**config.mk**
```make
export PLATFORM = asap7
export DESIGN_NAME = pipe_hazard_ctrl_flat
export DESIGN_NICKNAME = d
export VERILOG_FILES = /design/src/rtl/pipe_hazard_ctrl_pkg.sv /design/src/rtl/pipe_hazard_ctrl_if.sv /design/src/rtl/pipe_hazard_ctrl_sat_counter.sv /design/src/rtl/pipe_hazard_ctrl.sv /design/src/flat_wrapper.sv
export SDC_FILE = /design/constraint.sdc
export NUM_CORES = 1
export LEC_CHECK = 0
export ABC_CLOCK_PERIOD_IN_PS = 720
export CORE_UTILIZATION = 35
export CORNER = WC
export CTS_BUF_LIST = BUFx4_ASAP7_75t_R BUFx8_ASAP7_75t_R BUFx16f_ASAP7_75t_R
export DETAILED_ROUTE_END_ITERATION = 10
export DONT_BUFFER_PORTS = 1
export PLACE_DENSITY_LB_ADDON = 0.25
export RECOVER_POWER = 50
export REMOVE_ABC_BUFFERS = 1
export SYNTH_ARGS = -nofsm -noshare
export SYNTH_HDL_FRONTEND = slang
export SYNTH_SLANG_ARGS = --single-unit
```
**constraint.sdc**
```tcl
# times in ps, capacitances in fF
create_clock -name clk -period 720 [get_ports clk]
set_input_delay 108 -clock clk [delete_from_list [all_inputs] [get_ports clk]]
set_output_delay 108 -clock clk [all_outputs]
set_load 10 [all_outputs]
```
**src/rtl/pipe_hazard_ctrl_pkg.sv**
```systemverilog
// Shared pipeline definitions: hazard FSM state encoding and the control
// vectors the hazard controller drives into the pipeline registers.
package pipe_pkg;

  typedef enum logic [1:0] {
    RUN      = 2'd0,
    MEM_WAIT = 2'd1,
    HALT     = 2'd2
  } hz_state_e;

  typedef struct packed {
    logic pc_en;
    logic if_id_en;
    logic if_id_flush;
    logic id_ex_flush;
    logic ex_mem_en;
    logic mem_wb_flush;
  } hz_ctrl_t;

  localparam hz_ctrl_t CTRL_RELEASE = '{
    pc_en: 1'b1, if_id_en: 1'b1, if_id_flush: 1'b0,
    id_ex_flush: 1'b0, ex_mem_en: 1'b1, mem_wb_flush: 1'b0
  };

  // Whole pipeline holds; MEM/WB writeback suppressed so the stalled access
  // is not retired twice.
  localparam hz_ctrl_t CTRL_FREEZE = '{
    pc_en: 1'b0, if_id_en: 1'b0, if_id_flush: 1'b0,
    id_ex_flush: 1'b0, ex_mem_en: 1'b0, mem_wb_flush: 1'b1
  };

  localparam hz_ctrl_t CTRL_BRANCH = '{
    pc_en: 1'b1, if_id_en: 1'b1, if_id_flush: 1'b1,
    id_ex_flush: 1'b1, ex_mem_en: 1'b1, mem_wb_flush: 1'b0
  };

  localparam hz_ctrl_t CTRL_LOAD_USE = '{
    pc_en: 1'b0, if_id_en: 1'b0, if_id_flush: 1'b0,
    id_ex_flush: 1'b1, ex_mem_en: 1'b1, mem_wb_flush: 1'b0
  };

  function automatic logic load_use_hazard(
    input logic       memread,
    input logic [4:0] ex_rt,
    input logic [4:0] rs,
    input logic [4:0] rt
  );
    return memread && (ex_rt != 5'd0) && ((ex_rt == rs) || (ex_rt == rt));
  endfunction

endpackage

```
**src/rtl/pipe_hazard_ctrl_if.sv**
```systemverilog
// Hazard-controller bundle: hazard sources from the pipeline (master side)
// and the stage enables/flushes returned by the controller (slave side).
interface pipe_hazard_ctrl_if #(
  parameter int CNT_W = 16
);
  logic [4:0]       id_rs;
  logic [4:0]       id_rt;
  logic [4:0]       id_ex_rt;
  logic             id_ex_memread;
  logic             branch_taken;
  logic             dmem_req;
  logic             dmem_ready;
  logic             pc_en;
  logic             if_id_en;
  logic             if_id_flush;
  logic             id_ex_flush;
  logic             ex_mem_en;
  logic             mem_wb_flush;
  logic             halted;
  logic [CNT_W-1:0] stall_cnt;

  modport master (
    output id_rs, id_rt, id_ex_rt, id_ex_memread, branch_taken, dmem_req, dmem_ready,
    input  pc_en, if_id_en, if_id_flush, id_ex_flush, ex_mem_en, mem_wb_flush,
           halted, stall_cnt
  );

  modport slave (
    input  id_rs, id_rt, id_ex_rt, id_ex_memread, branch_taken, dmem_req, dmem_ready,
    output pc_en, if_id_en, if_id_flush, id_ex_flush, ex_mem_en, mem_wb_flush,
           halted, stall_cnt
  );
endinterface

```
**src/rtl/pipe_hazard_ctrl_sat_counter.sv**
```systemverilog
// Saturating up-counter with synchronous clear; holds at all-ones.
module sat_counter #(
  parameter int WIDTH = 16
) (
  input  logic             clk,
  input  logic             clear,
  input  logic             inc,
  output logic [WIDTH-1:0] count
);

  always_ff @(posedge clk) begin
    if (clear) begin
      count <= '0;
    end else if (inc && (count != '1)) begin
      count <= count + WIDTH'(1);
    end
  end

endmodule

```
**src/rtl/pipe_hazard_ctrl.sv**
```systemverilog
// Pipeline hazard controller: memory-wait freeze with timeout halt, branch
// flush and load-use stall, plus a saturating count of frozen-PC cycles.
module pipe_hazard_ctrl
  import pipe_pkg::*;
#(
  parameter int MAX_WAIT = 15,
  parameter int CNT_W    = 16
) (
  input  logic                 clk,
  input  logic                 rst,
  pipe_hazard_ctrl_if.slave    hz
);

  localparam int WAIT_W = $clog2(MAX_WAIT + 1);
  localparam logic [WAIT_W-1:0] WAIT_LAST = WAIT_W'(MAX_WAIT - 1);

  if (MAX_WAIT < 1) begin : g_bad_max_wait
    $error("pipe_hazard_ctrl: MAX_WAIT must be at least 1");
  end

  hz_state_e         state;
  logic [WAIT_W-1:0] wait_cnt;
  logic              halted_q;
  hz_ctrl_t          ctrl;
  logic              mem_stall;
  logic              lu_hazard;

  assign mem_stall = hz.dmem_req && !hz.dmem_ready;
  assign lu_hazard = load_use_hazard(hz.id_ex_memread, hz.id_ex_rt, hz.id_rs, hz.id_rt);

  // Outputs are Mealy: the freeze must take effect in the cycle the memory
  // reports not-ready, not one cycle later.
  always_comb begin
    ctrl = CTRL_RELEASE;
    if (!rst) begin
      unique case (state)
        RUN: begin
          if (mem_stall)            ctrl = CTRL_FREEZE;
          else if (hz.branch_taken) ctrl = CTRL_BRANCH;
          else if (lu_hazard)       ctrl = CTRL_LOAD_USE;
        end
        MEM_WAIT: begin
          if (!hz.dmem_ready)       ctrl = CTRL_FREEZE;
        end
        HALT:                       ctrl = CTRL_FREEZE;
        default:                    ctrl = CTRL_RELEASE;
      endcase
    end
  end

  always_ff @(posedge clk) begin
    if (rst) begin
      state    <= RUN;
      wait_cnt <= '0;
      halted_q <= 1'b0;
    end else begin
      unique case (state)
        RUN: begin
          if (mem_stall) begin
            state    <= MEM_WAIT;
            wait_cnt <= '0;
          end
        end
        MEM_WAIT: begin
          if (hz.dmem_ready) begin
            state <= RUN;
          end else if (wait_cnt == WAIT_LAST) begin
            state    <= HALT;
            halted_q <= 1'b1;
          end else begin
            wait_cnt <= wait_cnt + WAIT_W'(1);
          end
        end
        HALT: begin
          halted_q <= 1'b1;
        end
        default: begin
          state <= RUN;
        end
      endcase
    end
  end

  sat_counter #(
    .WIDTH (CNT_W)
  ) u_stall_cnt (
    .clk   (clk),
    .clear (rst),
    .inc   (!ctrl.pc_en),
    .count (hz.stall_cnt)
  );

  assign hz.pc_en        = ctrl.pc_en;
  assign hz.if_id_en     = ctrl.if_id_en;
  assign hz.if_id_flush  = ctrl.if_id_flush;
  assign hz.id_ex_flush  = ctrl.id_ex_flush;
  assign hz.ex_mem_en    = ctrl.ex_mem_en;
  assign hz.mem_wb_flush = ctrl.mem_wb_flush;
  assign hz.halted       = halted_q && !rst;

endmodule

```
**src/flat_wrapper.sv**
```systemverilog
// flat-port wrapper written by rule: the top's interface ports become plain ports
module pipe_hazard_ctrl_flat import pipe_pkg::*;
#(
  parameter int MAX_WAIT = 15,
  parameter int CNT_W    = 16
)
  (clk, rst, hz_id_rs, hz_id_rt, hz_id_ex_rt, hz_id_ex_memread, hz_branch_taken, hz_dmem_req, hz_dmem_ready, hz_pc_en, hz_if_id_en, hz_if_id_flush, hz_id_ex_flush, hz_ex_mem_en, hz_mem_wb_flush, hz_halted, hz_stall_cnt);
  pipe_hazard_ctrl_if #(.CNT_W(CNT_W)) hz_i ();
  input  logic clk;
  input  logic rst;
  input wire logic [$bits(hz_i.id_rs)-1:0] hz_id_rs;
  input wire logic [$bits(hz_i.id_rt)-1:0] hz_id_rt;
  input wire logic [$bits(hz_i.id_ex_rt)-1:0] hz_id_ex_rt;
  input wire logic [$bits(hz_i.id_ex_memread)-1:0] hz_id_ex_memread;
  input wire logic [$bits(hz_i.branch_taken)-1:0] hz_branch_taken;
  input wire logic [$bits(hz_i.dmem_req)-1:0] hz_dmem_req;
  input wire logic [$bits(hz_i.dmem_ready)-1:0] hz_dmem_ready;
  output wire logic [$bits(hz_i.pc_en)-1:0] hz_pc_en;
  output wire logic [$bits(hz_i.if_id_en)-1:0] hz_if_id_en;
  output wire logic [$bits(hz_i.if_id_flush)-1:0] hz_if_id_flush;
  output wire logic [$bits(hz_i.id_ex_flush)-1:0] hz_id_ex_flush;
  output wire logic [$bits(hz_i.ex_mem_en)-1:0] hz_ex_mem_en;
  output wire logic [$bits(hz_i.mem_wb_flush)-1:0] hz_mem_wb_flush;
  output wire logic [$bits(hz_i.halted)-1:0] hz_halted;
  output wire logic [$bits(hz_i.stall_cnt)-1:0] hz_stall_cnt;
  assign hz_i.id_rs = hz_id_rs;
  assign hz_i.id_rt = hz_id_rt;
  assign hz_i.id_ex_rt = hz_id_ex_rt;
  assign hz_i.id_ex_memread = hz_id_ex_memread;
  assign hz_i.branch_taken = hz_branch_taken;
  assign hz_i.dmem_req = hz_dmem_req;
  assign hz_i.dmem_ready = hz_dmem_ready;
  assign hz_pc_en = hz_i.pc_en;
  assign hz_if_id_en = hz_i.if_id_en;
  assign hz_if_id_flush = hz_i.if_id_flush;
  assign hz_id_ex_flush = hz_i.id_ex_flush;
  assign hz_ex_mem_en = hz_i.ex_mem_en;
  assign hz_mem_wb_flush = hz_i.mem_wb_flush;
  assign hz_halted = hz_i.halted;
  assign hz_stall_cnt = hz_i.stall_cnt;
  pipe_hazard_ctrl #(.MAX_WAIT(MAX_WAIT), .CNT_W(CNT_W)) u_core (.clk(clk), .rst(rst), .hz(hz_i));
endmodule
```
**asap7_excerpts/config.mk**
```make
# Excerpt of asap7/config.mk
# The design's config.mk overrides what is set with ?=.
export DONT_USE_CELLS          = *x1p*_ASAP7* *xp*_ASAP7*
export DONT_USE_CELLS          += SDF* ICG*
export IO_PLACER_H             ?= M4
export IO_PLACER_V             ?= M5
export MIN_ROUTING_LAYER       ?= M2
export MIN_CLK_ROUTING_LAYER   ?= M4
export MAX_ROUTING_LAYER       ?= M7
```
**asap7_excerpts/tech.lef**
```lef
# Excerpt of asap7/lef/asap7_tech_1x_201209.lef
LAYER M2
  TYPE ROUTING ;
  DIRECTION HORIZONTAL ;
  WIDTH 0.018 ;
  PITCH 0.045 0.036 ;
END M2
LAYER M3
  TYPE ROUTING ;
  DIRECTION VERTICAL ;
  PITCH 0.036 ;
  WIDTH 0.018 ;
END M3
LAYER M4
  TYPE ROUTING ;
  DIRECTION HORIZONTAL ;
  PITCH 0.048 ;
  WIDTH 0.024 ;
END M4
LAYER M5
  TYPE ROUTING ;
  DIRECTION VERTICAL ;
  PITCH 0.048 ;
  WIDTH 0.024 ;
END M5
LAYER M6
  TYPE ROUTING ;
  DIRECTION HORIZONTAL ;
  PITCH 0.064 ;
  WIDTH 0.032 ;
END M6
LAYER M7
  TYPE ROUTING ;
  DIRECTION VERTICAL ;
  PITCH 0.064 ;
  WIDTH 0.032 ;
  TYPE ROUTING ;
  DIRECTION VERTICAL ;
END M7
# Excerpt of asap7/lef/asap7sc7p5t_28_R_1x_220121a.lef
SITE asap7sc7p5t
  CLASS CORE ;
  SIZE 0.054 BY 0.270 ;
END asap7sc7p5t
```
**asap7_excerpts/setRC.tcl**
```tcl
# Excerpt of asap7/setRC.tcl
# Resistance in kohm and capacitance in fF, per um of wire. Final timing uses extracted values instead.
set_layer_rc -layer M2 -resistance 4.62311E-02 -capacitance 1.84542E-01
set_layer_rc -layer M3 -resistance 3.63251E-02 -capacitance 1.53955E-01
set_layer_rc -layer M4 -resistance 2.03083E-02 -capacitance 1.89434E-01
set_layer_rc -layer M5 -resistance 1.93005E-02 -capacitance 1.71593E-01
set_layer_rc -layer M6 -resistance 1.18619E-02 -capacitance 1.76146E-01
set_layer_rc -layer M7 -resistance 1.25311E-02 -capacitance 1.47030E-01
set_wire_rc -signal -resistance 3.23151E-02 -capacitance 1.73323E-01
set_wire_rc -clock -resistance 5.13971E-02 -capacitance 1.44549E-01
```
**asap7_excerpts/cells.lib**
```liberty
/* Excerpt of the cell library that the flow read, with its values unchanged. Cells: for some kinds
   of gate, the type with the most instances after synthesis of the first run. Some cells of the
   worst setup path after layout of the first run are included. Some of that path's arcs have their
   delay table, in full. All files have the units and conditions of the first. Everything else is
   left out. */
/* asap7/lib/NLDM/asap7sc7p5t_AO_RVT_SS_nldm_211120.lib.gz */
library (asap7sc7p5t_AO_RVT_SS_nldm_211120) {
  delay_model : table_lookup;
  capacitive_load_unit (1,ff);
  leakage_power_unit : "1pW";
  time_unit : "1ps";
  voltage_unit : "1V";
  nom_temperature : 100;
  nom_voltage : 0.63;
  operating_conditions (PVT_0P63V_100C) {
    process : 1;
    temperature : 100;
    voltage : 0.63;
  }
  lu_table_template (delay_template_7x7_x1) {
    variable_1 : input_net_transition;
    variable_2 : total_output_net_capacitance;
  }
  cell (AO21x1_ASAP7_75t_R) {
    area : 0.08748;
    leakage_power () {
      value : 1595.57;
    }
    pin (Y) {
      direction : output;
      function : "(A1 * A2) + (B)";
    }
    pin (A1) {
      direction : input;
      capacitance : 0.514506;
    }
    pin (A2) {
      direction : input;
      capacitance : 0.528252;
    }
    pin (B) {
      direction : input;
      capacitance : 0.529141;
    }
  }
  cell (AOI21x1_ASAP7_75t_R) {
    area : 0.11664;
    pin (Y) {
      direction : output;
      function : "(!A1 * !B) + (!A2 * !B)";
      timing () {
        related_pin : "A2";
        timing_sense : negative_unate;
        timing_type : combinational;
        cell_fall (delay_template_7x7_x1) {
          index_1 ("5, 10, 20, 40, 80, 160, 320");
          index_2 ("0.36, 0.72, 1.44, 2.88, 5.76, 11.52, 23.04");
          values ( \
            "9.17228, 10.7989, 14.006, 20.3367, 32.9258, 58.0341, 108.189", \
            "10.5141, 12.1533, 15.3691, 21.7282, 34.3128, 59.4333, 109.574", \
            "12.8582, 14.7071, 18.0327, 24.4116, 37.0325, 62.1217, 112.219", \
            "16.4604, 18.6395, 22.541, 29.6529, 42.3561, 67.3066, 117.723", \
            "21.5378, 24.4208, 29.4276, 37.9724, 52.5828, 78.2096, 128.611", \
            "28.1903, 32.1549, 38.9554, 50.2978, 68.5591, 98.1396, 150.36", \
            "37.0893, 42.5144, 51.7831, 67.3349, 91.6053, 128.979, 189.995" \
          );
        }
      }
    }
    pin (A1) {
      direction : input;
      capacitance : 1.02945;
    }
    pin (A2) {
      direction : input;
      capacitance : 0.885352;
    }
    pin (B) {
      direction : input;
      capacitance : 1.06635;
    }
  }
}
/* asap7/lib/NLDM/asap7sc7p5t_INVBUF_RVT_SS_nldm_220122.lib.gz */
library (asap7sc7p5t_INVBUF_RVT_SS_nldm_211120) {
  cell (BUFx2_ASAP7_75t_R) {
    area : 0.0729;
    leakage_power () {
      value : 1885.9;
    }
    pin (Y) {
      direction : output;
      function : "A";
    }
    pin (A) {
      direction : input;
      capacitance : 0.5065;
    }
  }
  cell (INVx1_ASAP7_75t_R) {
    area : 0.04374;
    leakage_power () {
      value : 707.158;
    }
    pin (Y) {
      direction : output;
      function : "!A";
    }
    pin (A) {
      direction : input;
      capacitance : 0.578766;
    }
  }
}
/* asap7/lib/NLDM/asap7sc7p5t_SEQ_RVT_SS_nldm_220123.lib */
library (asap7sc7p5t_SEQ_RVT_SS_nldm_220123) {
  lu_table_template (delay_template_7x7) {
    variable_1 : input_net_transition;
    variable_2 : total_output_net_capacitance;
  }
  cell (DFFHQNx1_ASAP7_75t_R) {
    area : 0.2916;
    leakage_power () {
      value : 3148.24;
    }
    pin (QN) {
      direction : output;
      function : "IQN";
      timing () {
        related_pin : "CLK";
        timing_sense : non_unate;
        timing_type : rising_edge;
        cell_fall (delay_template_7x7) {
          index_1 ("5, 10, 20, 40, 80, 160, 320");
          index_2 ("0.72, 1.44, 2.88, 5.76, 11.52, 23.04, 46.08");
          values ( \
            "68.9433, 77.2515, 90.3294, 109.369, 140.568, 197.644, 309.42", \
            "70.7562, 79.0601, 92.1511, 111.196, 142.39, 199.458, 311.233", \
            "74.375, 82.6789, 95.7604, 114.813, 145.952, 203.077, 314.854", \
            "81.2066, 89.5065, 102.591, 121.647, 152.842, 209.916, 321.694", \
            "91.8459, 100.137, 113.216, 132.27, 163.476, 220.554, 332.333", \
            "106.723, 115.02, 128.135, 147.19, 178.431, 235.508, 347.295", \
            "127.73, 135.986, 149.019, 168.13, 199.333, 256.593, 368.331" \
          );
        }
      }
    }
    pin (CLK) {
      direction : input;
      capacitance : 0.446638;
    }
    pin (D) {
      direction : input;
      capacitance : 0.524726;
    }
    ff (IQN,IQNN) {
      clocked_on : "CLK";
      next_state : "!D";
    }
  }
}
/* asap7/lib/NLDM/asap7sc7p5t_SIMPLE_RVT_SS_nldm_211120.lib.gz */
library (asap7sc7p5t_SIMPLE_RVT_SS_nldm_211120) {
  cell (AND3x1_ASAP7_75t_R) {
    area : 0.08748;
    leakage_power () {
      value : 1507.8;
    }
    pin (Y) {
      direction : output;
      function : "(A * B * C)";
    }
    pin (A) {
      direction : input;
      capacitance : 0.548668;
    }
    pin (B) {
      direction : input;
      capacitance : 0.511133;
    }
    pin (C) {
      direction : input;
      capacitance : 0.510343;
    }
  }
}
```
# Word-level counts from Yosys, hierarchy flattened
# Cells that the tools add are included.
# Widths: inputs -> output; s select.
totals:
  output_inout_bits: 23
  register_bits: 23
  input_bits: 21
  elab_cells: 51
classes:
  n_mux: 17
  bitwise_logic: 1
  n_reduce_logical: 16
  eq_ne: 11
  addsub: 2
op_table:
  columns: ["op", "n"]
  rows:
  - ["$mux 6", 5]
  - ["$pmux 6 s3", 1]
  - ["$add 16x1->16 const B", 1]
  - ["$ne 16x16->1 const B", 1]
  - ["$mux 4", 3]
  - ["$eq 5x5->1", 2]
  - ["$pmux 4 s2", 1]
  - ["$mux 2", 3]
  - ["$pmux 2 s3", 1]
  - ["$reduce_and 3->1", 2]
  - ["$logic_and 1x1->1", 5]
  - ["$reduce_bool 5->1", 1]
  - ["$add 4x1->4 const B", 1]
  - ["$eq 4x4->1 const B", 1]
  - ["$ne 2x1->1 const B", 2]
  - ["$ne 2x2->1 const B", 2]
  - ["$reduce_and 4->1", 1]
  - ["$reduce_bool 2->1", 2]
  - ["$logic_not 1->1", 3]
  - ["$ne 3x2->1 const B", 1]
  - ["$eq 2x1->1 const B", 1]
  - ["$eq 2x2->1 const B", 1]
  - ["$logic_not 2->1", 1]
  - ["$mux 1", 2]
  - ["3 further kinds", 3]

# Longest topological paths before layout
# Gate-level depths: netlist of the first run.
depth:
  depth_word: 10
  depth_mapped: 9
  depth_no_buf: 7

# Modules after synthesis
# From an unflattened synthesis of the first run, not the netlist that was laid out.
hier_totals:
  hier_cells: 172
  area_unflattened_um2: 22.497
modules_own_cells:
  columns: ["mod", "instances", "cells_each", "seq_area_each_um2", "area_each_um2"]
  rows:
  - ["sat_counter", 1, 95, 4.666, 13.137]
  - ["pipe_hazard_ctrl", 1, 77, 2.041, 9.360]

# Worst setup path before layout of the first run
# No wires, ideal clock.
synth_timing:
  path_type: "input to output"
  from: "input port rst"
  to: "output port hz_pc_en"
  path_stages: 7
  required_time_ps: 612.0
  setup_slack_ps: 86.5
  path_buffers: 3
  arrival_time_ps: 525.5
  cell_sequence: "BUFx2 > INVx1 > OA211x2 > AO21x1 > INVx1 > BUFx2 > BUFx2"
synth_via:
  elab_chain_cells: 1
synth_lines:
  columns: ["item", "line", "rtl"]
  rows:
  - ["start, declared", "flat_wrapper.sv:10", "input logic rst;"]
  - ["$mux 6", "pipe_hazard_ctrl.sv:35", "if (!rst) begin"]
  - ["end, declared", "flat_wrapper.sv:18", "output wire logic [$bits(hz_i.pc_en)-1:0] hz_pc_en;"]
# No other way between the ends.

# Worst setup path after layout of the first run
layout_timing:
  from: "register u_core.state[1]"
  to: "output port hz_pc_en"
layout_via:
  elab_chain_cells: 3
  word_cells_on_any_way: 5
  cone_classes: "eq/ne: 2; mux: 2; reduce/logical: 1"
layout_lines:
  columns: ["item", "line", "rtl"]
  rows:
  - ["start, declared", "pipe_hazard_ctrl.sv:21", "hz_state_e state;"]
  - ["start signal, assigned", "pipe_hazard_ctrl.sv:53", "state <= RUN;"]
  - ["start signal, assigned", "pipe_hazard_ctrl.sv:60", "state <= MEM_WAIT;"]
  - ["start signal, assigned", "pipe_hazard_ctrl.sv:66", "state <= RUN;"]
  - ["$eq 2x2->1, or another cell as far along", "pipe_hazard_ctrl.sv:36", "unique case (state)"]
  - ["$pmux 6 s3 (*)", "pipe_hazard_ctrl.sv:36", null]
  - ["$mux 6 (*)", "pipe_hazard_ctrl.sv:35", null]
# Mark *: on every way between the ends. The rest lies on a longest branch, timed or not.

# Cells and area after synthesis of the first run, for the excerpt's cell types
synth_cells_by_type:
  columns: ["cell", "n", "total_area_um2"]
  rows:
  - ["INVx1", 27, 1.181]
  - ["DFFHQNx1", 23, 6.707]
  - ["AND3x1", 13, 1.137]
  - ["AO21x1", 12, 1.050]
  - ["BUFx2", 11, 0.802]
  - ["AOI21x1", 5, 0.583]
  - ["types not in the excerpt (22)", 83, 9.462]
  - ["total", 174, 20.922]

# Worst setup path after layout of the first run, arc by arc
# Extracted parasitics: loads include the wires, and delays are computed at the effective capacitance, not at the whole load.
layout_launch:
  path_type: "register to output"
  launch_clock_arrival_ps: 75.1
layout_path_arcs:
  columns: ["cell", "pins", "edges", "wire_delay_in_ps", "input_slew_ps", "output_load_fF", "arc_delay_ps"]
  rows:
  - ["DFFHQNx1", "CLK->QN", "rise->fall", 0.0, 35.7, 1.23, 85.6]
  - ["INVx1", "A->Y", "fall->rise", 0.1, 37.0, 3.99, 42.7]
  - ["AO211x2", "B->Y", "rise->rise", 0.3, 65.1, 2.57, 57.6]
  - ["AOI21x1", "A2->Y", "rise->fall", 0.2, 29.8, 11.65, 64.2]
  - ["AO21x1", "B->Y", "fall->fall", 1.0, 123.3, 1.71, 58.4]
  - ["INVx2", "A->Y", "fall->rise", 0.1, 27.8, 30.77, 108.6]
layout_capture:
  arrival_time_ps: 499.7
  required_time_ps: 612.0
  setup_slack_ps: 112.3

==> impl_summary.md, run 1 <==
CTS
In this run the deepest clock path goes through 2 buffers. Once the clock tree was built, the resizer swapped 0 gates to a different size. Buffers inserted during clock tree synthesis total 3. The number of setup buffers added after CTS is 0. In this run the number of H-tree levels came out at 1. The post-cts hold buffer count is 0.

The clock net in this run drives a total of 23 sinks. After clock tree synthesis, the clock-pin slew on the worst setup and hold paths is 41 ps. The buffer type at the clock tree root is BUFx4. The clock latency on the worst-skew pair is 77 ps. TritonCTS built the clock tree.

Worst setup path
The signal on the critical path passes through INVx1 > AO211x2 > AOI21x1 > AO21x1 > INVx2. In this run the critical register-to-register path is captured at u_core.u_stall_cnt.count[9]. The buffers plus inverters on the worst setup path is 2. The type of the setup path with the least slack is flip-flop to output pin.

The setup slack on the worst flop-to-flop path is 171 ps. The startpoint of the most critical register-to-register path is u_core.state[1]. The largest fanout on the critical path is 16.

The kind of start point of the critical path is a flip-flop. The longest individual stage delay on the worst path is roughly 110 ps. The arrival time of the worst setup path is 500 ps. The sort of element at the end of the critical path is an output pin. The data required time of the critical path is 612 ps. The category of cells accounting for the largest share of critical-path delay is compound AO/OA/AOI/OAI gates. The number of cells on the worst reg-to-reg path is 7. The critical-path cell with the highest stage delay is INVx2.

STA
The final worst slack is 112 ps. The final cycle utilization of the critical path is 84.4%. On the final layout, the worst clock skew is 6.14 ps.

The clock period minus worst slack is 608 ps. Setup repair after global routing left no endpoint under its margin. Setup violations remaining at the end of the flow were counted as 0. The final setup TNS is 0 ps.

The highest clock rate is 1650 MHz. The number of hold-slack violations in the final timing report was 0. The slew at the pin closest to its max-slew limit is 236 ps. In this run the tightest slew margin relative to its limit is 26.3%. The max-slew violation total from the final report is 0.

Die
The floorplan step set the die height to just under 10 um. The horizontal die dimension is 9.73 um. The core footprint is 58.0 sq um. The count of boundary I/O pins is between 40 and 50. The die area is 94.7 sq um. Once the floorplan was initialized, standard cells occupied a little over a third of the core.

The row count is 28.

Logic synthesis
The post-synthesis sequential element count is 23. The distinct cell type count of the synthesized netlist is 28. A synthesized cell averages 0.120 sq um. Among all flip-flop cells after synthesis, the most frequent one is DFFHQNx1. The library cell with the highest instance count after synthesis is INVx1. The number of standard cells after synthesis is 174. By area the synthesized netlist is led by DFFHQNx1 32%, XNOR2x2 7.7%, INVx1 5.6%. After synthesis, the largest area contributor takes up 32.1% of total cell area.

The cell taking the most area after synthesis is DFFHQNx1. Sorting the synthesized cells by how often they occur yields 27 x INVx1, 23 x DFFHQNx1, 13 x AND3x1. After synthesis the cells add up to 20.9 sq um.

Of all flip-flops after synthesis, the portion carrying an async set or reset was 0%. The number of warnings reported in the yosys synthesis log is 1. Summing the sequential cell areas from Yosys gives roughly a third of the chip area.

Route
In this run, the number of DRC markers left after iteration 0 of detailed routing was 34. The number of nets with antenna violations after detailed routing is 0. Using the TritonRoute via totals, the vias-per-cell ratio works out to 6.62. Dividing the detail-routed wire length by the instance count gives 1.82 um. The remaining routing DRC violations is 0. Detailed routing inserted a total of 1469 vias. The first-pass detailed-route iteration total is 4.

The total detailed-routing wirelength is 404 um.

Power and ir drop
Cell internal power was estimated by the tool at around 0.04 mW. The peak supply drop is 0.740 mV. The analysis attributes to net switching a power of roughly 0.014 mW. Combinational logic is responsible for 14.7% of the overall power.

The share of total power dissipated in the clock network is 28.6%. The leakage component of the power is 243 nW. The part of the power in registers is roughly 57%. The total power divided by cell area is 2430 nW/um^2.

The switching share of power is 26.0%.

Cells and area
With fillers left out, the area of the finished cells amounts to 22.0 sq um. Relative to the synthesized area, the layout overhead comes to 5.02%. The repair_antennas step left the layout with diodes totalling 0. Of the cells placed in the final design, the portion with a size suffix greater than 1 is 23.5%. The final-stage net count is around 190.

Placement
The routability congestion estimate is a little over 0.5. Before CTS, the worst setup slack after placement is 169 ps. Once detailed placement completed, the half-perimeter wirelength came to 319 um.

The area after detailed placement is 21.6 sq um. The number of port buffers is 0.

Hold path
The critical hold path startpoint is rst. The tightest min-delay check is of the input port to flip-flop type. Along the worst hold path, the cell count comes to 1.

The worst min-delay path endpoint is u_core.u_stall_cnt.count[4].

Global route
The maximum number of pins on one net before global-route repair is 18. The via count of the first global-routing pass is 1443. The first global-routing pass estimated 647 um of wire. The remaining global-route overflow is 0. The overall routing resource usage is 5.20%.

Run
The max-cap check violation count is 0.

Status
The flow ran to the end, and the final reports show no timing, DRC or antenna violations.
==> sequential cells by signal (all words and copies together) (netlist names) <==
signal	count
u_core.wait_cnt	4
u_core.state	2
u_core.halted_q	1
u_core.u_stall_cnt.count	16
==> worst max path at each step <==
| stage | from | to | slack [ps] | depth (start not counted) |
|---|---|---|---|---|
| after floorplan | hz_dmem_req | u_core.u_stall_cnt.count[9] | -4 | 7 |
| after global placement | u_core.state[1] | u_core.u_stall_cnt.count[9] | 175 | 7 |
| after detailed placement | rst | u_core.u_stall_cnt.count[9] | 169 | 6 |
| after CTS | u_core.state[1] | hz_pc_en | 111 | 5 |
| after global routing | u_core.state[1] | hz_if_id_en | 96 | 5 |
| final | u_core.state[1] | hz_pc_en | 112 | 5 |
==> cell usage in the layout (no fill, tap or decap) <==
cell type | Yosys | routed
OA211x2 | 7 | 7
BUFx4 | 0 | 3
OR4x1 | 9 | 9
AND3x1 | 13 | 13
NAND2x1 | 4 | 4
AND4x1 | 1 | 1
AO22x1 | 1 | 1
OA21x2 | 6 | 6
AOI211x1 | 1 | 1
AND5x1 | 2 | 2
AND2x2 | 4 | 4
OR4x2 | 1 | 1
INVx2 | 0 | 2
NOR2x1 | 8 | 8
OR3x1 | 9 | 9
INVx1 | 27 | 26
DFFHQNx1 | 23 | 23
NOR3x1 | 3 | 3
AOI21x1 | 5 | 5
XNOR2x2 | 10 | 10
NAND3x1 | 1 | 1
BUFx2 | 11 | 1
OAI21x1 | 4 | 4
AO211x2 | 1 | 1
AND2x4 | 1 | 1
OR5x1 | 5 | 5
OR2x2 | 3 | 3
AO21x1 | 12 | 12
==> routing by layer <==
layer	GRT usage, %	part of all wire, %	wire, um	vias up
M7	0	0	0	-
M2	10.1	33	133	750
M1	-	-	-	581
M3	9.61	45	181	112
M6	0	0	0	0
M4	3.33	15	59	26
M5	2.51	7.2	29	0
==> through the flow <==
stage | utilization [%] | power [mW] | hold slack, ps | cells
6_report | 37.9 | 0.0535 | 14.7 | 222
5_1_grt | 37.9 | 0.0549 | 12.2 | 222
4_1_cts | 37.9 | 0.0541 | 13.5 | 222
3_5_place_dp | 37.3 | 0.0394 | 95.5 | 218
3_3_place_gp | 37.3 | 0.0394 | 93.8 | 218
2_1_floorplan | - | 0.0388 | 86.8 | 161
==> power by group through the flow <==
stage | Clock, mW | Sequential (mW) | Combinational, mW
after floorplan | 0 | 0.0315 | 0.00731
after global placement | 0 | 0.0315 | 0.00785
after detailed placement | 0 | 0.0315 | 0.00792
after CTS | 0.0159 | 0.0303 | 0.00792
after global routing | 0.0165 | 0.0303 | 0.00817
final | 0.0153 | 0.0303 | 0.00788
==> cell type report <==
type,count,area [sq um]
clock buffers,3,0.306
clock inverters,1,0.0583
fillers,294,36.0
inverters,27,1.20
multi-input cells,111,12.0
flip-flops and latches,23,6.71
well taps,56,1.63
repair buffers,1,0.0729
==> cell families after synthesis <==
logic type	after synthesis	synth area share (%)
simple gates	64	30.2
xor+xnor	10	7.67
compound gates	37	19.4
buf+inv	40	10.6
flops	23	32.1
No activity file was read; power rests on OpenSTA's default activity.
==> run 2: changes to the inputs <==
- ABC_AREA: not set -> 1
- ABC_CLOCK_PERIOD_IN_PS: 720 -> 630
- clock period: 720 -> 630 ps (I/O delays scaled with it)
==> impl_summary.md, run 2 <==
Status
The run finished with clean final reports.

Route
The length of routed M4 wiring is 56 um (-5.1%). The routed wirelength normalized by instance count is 1.58 um (-13%). The total detailed-routing wirelength is 421 um (+4.2%).

The routed length on M2 is 161 um (+21%). The detailed-route vias per instance came to 5.67 (-14%). The total via count in the routed design is 1509 (+2.7%). The detailed router's first-iteration violation count is 9 (-74%). The total M3 wirelength after detailed routing was 186 um (+2.8%). The number of nets with antenna violations after detailed routing came to 0 (unchanged). The remaining routing DRC violations is 0 (unchanged).

The first-pass detailed-route iteration total is 3 (-1).

Worst setup path
The signal on the critical path passes through NAND2x1 > AOI21x1 > INVx1 > AND2x2 > AOI21x1 > BUFx5. The critical path ends at hz_if_id_en. The cell count along the critical path is 6 (+1).

In this run the critical register-to-register path is launched from u_core.u_stall_cnt.count[4]. The kind of start point of the critical path is a flip-flop. The number of cell instances on the worst register-to-register path is 8 (+1). The data required time of the critical path is 536 ps (-77 ps). The largest fanout on the critical path is 18 (+2). The category of cells accounting for the largest share of critical-path delay is buffers and inverters. The critical-path cell with the highest stage delay is DFFHQNx1.

The arrival time of the worst setup path is 470 ps (-30 ps). The cell repeated most along the worst path is AOI21x1. The sort of element at the end of the critical path is an output pin. The worst register-to-register path ends at u_core.u_stall_cnt.count[0].

The type of the setup path with the least slack is flip-flop to output pin. The buffers plus inverters on the worst setup path was 2 (unchanged). The longest individual stage delay on the worst path is 103 ps (-5 ps). The source of the critical timing path is u_core.state[0].

The setup slack on the worst flop-to-flop path was 85 ps (-86 ps).

Power and ir drop
The part of the power in registers is 52.0% (-4.6 points). The total power divided by cell area is 2450 nW/um^2 (+0.53%). The net switching power figure is 0.0191 mW (+37%). The leakage component of the power is 298 nW (+22%). The switching share of power is 28.5% (+2.5 points). The power after layout is 0.0669 mW (+25%). The internal power was 0.0476 mW (+21%). The peak supply drop is 0.964 mV (+30%).

The combinational power share is 19.0% (+4.3 points). The share of power burned in the clock network was 29.0% (+0.4 points).

CTS
The TritonCTS clock tree is done. In this run the clock root is driven by a BUFx4. The post-cts resize count came to 0 (unchanged).

The clock latency on the worst-skew pair is 77 ps (about the same). The number of buffers added by the clock tree synthesis step is 3 (unchanged). The total number of clock tree sinks was 23 (unchanged). The number of setup buffers added after CTS came to 0 (unchanged). The number of buffers on the longest clock path is 2 (unchanged). The post-cts hold buffer count was 0 (unchanged). The H-tree depth is 1 (unchanged). The clock-pin slew of the registers on the worst-case setup and hold paths was 36 ps (-4 ps).

Die
The count of boundary I/O pins is 44 (unchanged). The die area is 112 sq um (+18%). The core footprint was 71.4 sq um (+23%). The row count is 31 (+11%). The horizontal die dimension is 10.6 um (+8.8%). The initial core utilization came to 36.2% (+0.087 points). The die height is 10.6 um (+8.8%).

Global route
The global routing's busiest layer is M2. The overall routing resource usage was 4.84% (-0.36 points). The maximum number of pins on one net before global-route repair is 21 (+3). The via count of the first global-routing pass is 1493 (+3.5%).

The remaining global-route overflow is 0 (unchanged). The M4 routing resource usage after global routing came to 3.41% (+0.079 points). The first-pass GRT wire length came to 689 um (+6.5%). The M3 usage is 9.00% (-0.61 points). The M2 demand-to-capacity share in global routing is 10.2% (+0.032 points).

Cells and area
Ranked by flip-flop count, first place goes to u_core.u_stall_cnt.count. Leaving out fill and tap cells, the most frequent cell in the layout is INVx1. The share of final-layout standard cells stronger than drive strength 1 was 28.4% (+4.9 points). The largest registers in the layout are u_core.u_stall_cnt.count (16), u_core.wait_cnt (4), u_core.state (2).

In the layout the commonest cells are 32 x INVx1, 23 x AOI21x1, 23 x DFFHQNx1, 20 x NOR2x1, 18 x XOR2x2. The area of all placed cells without fillers was 27.4 sq um (+25%). The number of flip-flops under the largest register name was 16 (unchanged).

The final-stage net count was 226 (+20%). The area growth from synthesis to layout is 5.92%. The count of antenna diodes in the layout is 0 (unchanged).

Placement
The area after detailed placement came to 26.9 sq um (+25%). The routability congestion estimate was 0.518 (+0.70%). The sum of net half-perimeters after detailed placement is 316 um (-1.0%).

The post-placement worst setup slack is 138 ps (-31.1 ps). The number of port buffers is 0 (unchanged).

STA
Setup repair after global routing left no endpoint under its margin. The max-slew violation total from the final report is 0 (unchanged). The number of hold-slack violations in the final timing report is 0 (unchanged).

Derived from the worst setup path, the maximum achievable clock frequency is between 1500 and 2000 MHz. The final setup TNS is 0 ps (unchanged). The final number of setup-violating endpoints is 0 (unchanged). The final cycle utilization of the critical path is 89.6%.

The clock period minus worst slack is 565 ps. The worst hold slack across all endpoints came to 5.48 ps (-9.19 ps). The final worst slack is 65.4 ps (-46.8 ps). The worst-case clock skew is 4.76 ps (-1.38 ps). The worst relative slew slack is 29.7% (+3.4 points).

The slew at the pin closest to its max-slew limit came to 225 ps (-11.0 ps).

Hold path
The critical hold path startpoint is rst. The worst hold path belongs to the class input port to flip-flop.

Run
The max-cap check violation count came to 0 (unchanged).

Logic synthesis
The post-synthesis sequential element count is 23 (unchanged). The library cell with the highest instance count after synthesis is INVx1. The most used flip-flop cell after synthesis is DFFHQNx1. Of all cell types, the one taking the most synthesized area is DFFHQNx1.

The netlist area before placement is 25.8 sq um (+23%). In the synthesized netlist, the cells that appear most often are 26 x INVx1, 23 x AOI21x1, 23 x DFFHQNx1. The average cell area after synthesis is 0.128 sq um (+6.4%). By area the synthesized netlist is led by DFFHQNx1 26%, XOR2x2 11%, AOI21x1 10%.

The number of warnings reported in the yosys synthesis log came to 1 (unchanged). The register area share after synthesis is 26.0% (-6.1 points). The proportion of netlist area held by the largest area contributor is 26.0% (-6.1 points). The distinct cell type count of the synthesized netlist is 29 (+3.6%). The number of standard cells after synthesis is 202 (+16%). The share of flip-flops with an asynchronous set or reset is 0% (unchanged).
[run 2: cell count changes after synthesis, sizes merged, moves of 10 or more]
cell / delta
OR4: -10
NAND2: +20
XOR2: +18
AOI21: +18
OAI21: +11
NOR2: +15
[run 2: cell type report]
cell class / instances / area (sq um)
Timing Repair Buffer: 6 / 0.481
Tap cell: 62 / 1.81
Sequential cell: 23 / 6.71
Multi-Input combinational cell: 139 / 16.6
Clock buffer: 4 / 0.408
Fill cell: 356 / 44.0
Inverter: 32 / 1.40
[run 2: worst register-to-register path: cells and delay by family, from the launching register on]
family / cells / stage delay [ps]
AO/OA/AOI/OAI: 1 / 22
buffers and inverters: 1 / 84
AND/OR/NAND/NOR: 6 / 337
flip-flops: 1 / 81
[run 2: per-stage QoR]
| step | util, % | cells |
|---|---|---|
| finish | 38.3 | 266 |
| global route | 38.3 | 266 |
| CTS | 38.3 | 263 |
| detailed placement | 37.7 | 259 |
| global placement | 37.7 | 259 |
| floorplan | - | 194 |
[run 2: routing by layer]
| layer | up-vias | share of wire (%) |
|---|---|---|
| M6 | 0 | 0 |
| M1 | 635 | - |
| M4 | 18 | 13 |
| M7 | - | 0 |
| M2 | 779 | 38 |
| M5 | 0 | 3.8 |
| M3 | 77 | 44 |
[run 2: worst min path at each step]
stage | end | slack (ps) | depth (start not counted)
2_1_floorplan | u_core.u_stall_cnt.count[0] | 86 | 1
6_report | u_core.u_stall_cnt.count[2] | 5 | 1
5_1_grt | u_core.u_stall_cnt.count[2] | 1 | 1
3_3_place_gp | u_core.u_stall_cnt.count[11] | 90 | 1
4_1_cts | u_core.wait_cnt[3] | 0.08 | 1
3_5_place_dp | u_core.wait_cnt[3] | 89 | 1
[run 2: power by group through the flow]
stage	Sequential, mW	Clock [mW]	Combinational, mW
2_1_floorplan	0.0362	0	0.0115
6_report	0.0348	0.0194	0.0127
3_5_place_dp	0.0363	0	0.0124
3_3_place_gp	0.0363	0	0.0124
5_1_grt	0.0348	0.0212	0.0133
4_1_cts	0.0348	0.0201	0.0124
[run 2: cell families after synthesis]
family          count (synthesis)  synth area share (%)
simple gates                   69                  29.8
flops                          23                  26.0
compound gates                 50                  21.9
buf+inv                        40                  9.93
xor+xnor                       20                  12.4
==> run 3: changes to the inputs <==
- ABC_CLOCK_PERIOD_IN_PS: 630 -> 620
- clock period: 630 -> 620 ps (I/O delays scaled with it)
==> impl_summary.md, run 3 (synthesized netlist as in run 2, its figures left out) <==
Worst setup path
The kind of start point of the critical path is a flip-flop. Among all stages on the critical path, the largest delay is contributed by BUFx3. In this design, the critical path's most frequently occurring cell is AOI21x1.

The type of the setup path with the least slack is flip-flop to output pin. The largest fanout on the critical path is 18 (unchanged). The data required time of the critical path is 527 ps (-8 ps). The buffers plus inverters on the worst setup path is 2 (unchanged). The longest individual stage delay on the worst path is 112 ps (+9 ps). Broken down by cell family, the worst path's largest delay share belongs to buffers and inverters.

The critical path goes through NAND2x1 > AOI21x1 > INVx1 > AND2x2 > AOI21x1 > BUFx3. The worst setup path is captured at an output pin. The arrival time of the worst setup path is 490 ps (+20 ps).

Hold path
The min-delay analysis places its worst path in the category input port to flip-flop.

STA
The clock period minus worst slack is about 580 ps. The highest clock rate is between 1500 and 2000 MHz. The final number of setup-violating endpoints is 0 (unchanged).

The final worst slack was 36.7 ps (-28.7 ps). The max-slew violation total from the final report was 0 (unchanged). The slew at the pin closest to its max-slew limit is 226 ps (+1.19 ps). The worst relative slew slack was 29.4% (-0.37 points). Setup repair after global routing left no endpoint under its margin. The number of hold-slack violations in the final timing report is 0 (unchanged). The final setup TNS came to 0 ps (unchanged). The worst-case clock skew is 4.54 ps (-0.223 ps). In the finished design, the share of the clock period the worst path needs comes to 94.1%.

Route
The detailed router's first-iteration violation count was 10 (+1). The routed wirelength normalized by instance count came to 1.61 um (+2.0%). The first-pass detailed-route iteration total is 3 (unchanged). The number of nets with antenna violations after detailed routing came to 0 (unchanged). The remaining routing DRC violations is 0 (unchanged).

The total via count in the routed design was 1567 (+3.8%). The length of routed M4 wiring was 57 um (+1.8%). The routed length on M2 was 167 um (+3.7%). The detailed-route vias per instance is 5.87 (+3.5%). The total detailed-routing wirelength is 431 um (+2.4%). The total M3 wirelength after detailed routing came to 188 um (+1.1%).

CTS
The post-cts hold buffer count is 4 (+4). The clock-pin slew of the registers on the worst-case setup and hold paths is 38 ps (about the same). The clock latency on the worst-skew pair came to 76 ps (about the same).

The number of setup buffers added after CTS is 0 (unchanged). The number of buffers on the longest clock path is 2 (unchanged). The post-cts resize count was 0 (unchanged). The H-tree depth is 1 (unchanged).

The tree is rooted in a BUFx4. The number of buffers added by the clock tree synthesis step is 3 (unchanged). The total number of clock tree sinks is 23 (unchanged). The TritonCTS clock tree is done.

Power and ir drop
The total power divided by cell area is 2490 nW/um^2 (+1.9%). The leakage component of the power was 298 nW (about the same). The power after layout is 0.0683 mW (+2.1%). The peak supply drop was 1.14 mV (+18%).

Die
The initial core utilization is 36.2% (unchanged). The core footprint came to 71.4 sq um (unchanged). The die area came to 112 sq um (unchanged). The row count is 31 (unchanged). The horizontal die dimension is 10.6 um (unchanged). The count of boundary I/O pins is 44 (unchanged). The die height is 10.6 um (unchanged).

Run
The max-cap check violation count is 0 (unchanged).

Cells and area
Relative to the synthesized area, the layout overhead comes to 6.09%. The final-stage net count came to 227 (+0.44%). The register name with the most flops is u_core.u_stall_cnt.count. The count of antenna diodes in the layout is 0 (unchanged). The number of flip-flops under the largest register name is 16 (unchanged). In the layout the commonest cells are 32 x INVx1, 23 x AOI21x1, 23 x DFFHQNx1, 20 x NOR2x1, 18 x XOR2x2. The share of final-layout standard cells stronger than drive strength 1 is 28.8% (+0.35 points).

In the final layout, the registers with the most flip-flops are u_core.u_stall_cnt.count (16), u_core.wait_cnt (4), u_core.state (2). Leaving out fill and tap cells, the most frequent cell in the layout is INVx1.

Global route
The remaining global-route overflow is 0 (unchanged). The maximum number of pins on one net before global-route repair came to 19 (-9.5%). The overall routing resource usage was 5.05% (+0.21 points). The first-pass GRT wire length is 719 um (+4.4%). The via count of the first global-routing pass was 1591 (+6.6%).

Placement
The post-placement worst setup slack was 120 ps (-17.7 ps). The number of port buffers is 0 (unchanged). The sum of net half-perimeters after detailed placement is 316 um (about the same). The routability congestion estimate is 0.520 (+0.54%).

Status
The flow ran to the end, and the final reports show no timing, DRC or antenna violations.
-- run 3: worst paths after layout --
path	from	end	slack [ps]	depth (start not counted)
max	u_core.state[0]	hz_pc_en	37	6
max reg2reg	u_core.u_stall_cnt.count[4]	u_core.u_stall_cnt.count[5]	73	8
min reg2reg	u_core.u_stall_cnt.count[15]	u_core.u_stall_cnt.count[15]	99	1
min	rst	u_core.u_stall_cnt.count[1]	32	2
-- run 3: area by class of cell --
| type | count | area, sq um |
|---|---|---|
| fill | 349 | 44.0 |
| inverter | 32 | 1.40 |
| multi-input combinational | 139 | 16.6 |
| tap | 62 | 1.81 |
| timing repair buffer | 7 | 0.525 |
| clock buffer | 4 | 0.408 |
| sequential | 23 | 6.71 |
-- run 3: power by group --
| group | internal [mW] | total [mW] | leakage, nW | switching (mW) |
|---|---|---|---|---|
| registers | 0.0348 | 0.0354 | 58.0 | 0.000490 |
| logic | 0.00442 | 0.0135 | 233 | 0.00883 |
| clock network | 0.00909 | 0.0194 | 6.60 | 0.0103 |
-- run 3: per-stage QoR --
step | hold slack [ps] | cells | utilization [%] | area, sq um
floorplan | 84.3 | 194 | - | 24.8
global placement | 87.1 | 259 | 37.6 | 26.9
detailed placement | 87.2 | 259 | 37.6 | 26.9
CTS | 32.4 | 267 | 38.6 | 27.6
global route | 32.9 | 267 | 38.4 | 27.4
finish | 32.5 | 267 | 38.4 | 27.4
-- run 3: worst register-to-register path, stage by stage (launching register included) --
cell	delay, ps
DFFHQNx1	79
INVx1	81
NAND3x2	80
NOR2x2	44
NAND3x2	50
NOR3x2	37
NOR2x2	97
NAND2x1	39
AOI21x1	23
-- run 3: layer usage --
layer,part of all wire [%],track usage [%],vias up
M7,0,0,-
M6,0,0,0
M5,4.2,1.09,0
M4,13,3.19,19
M3,44,9.70,92
M2,39,10.7,818
M1,-,-,638
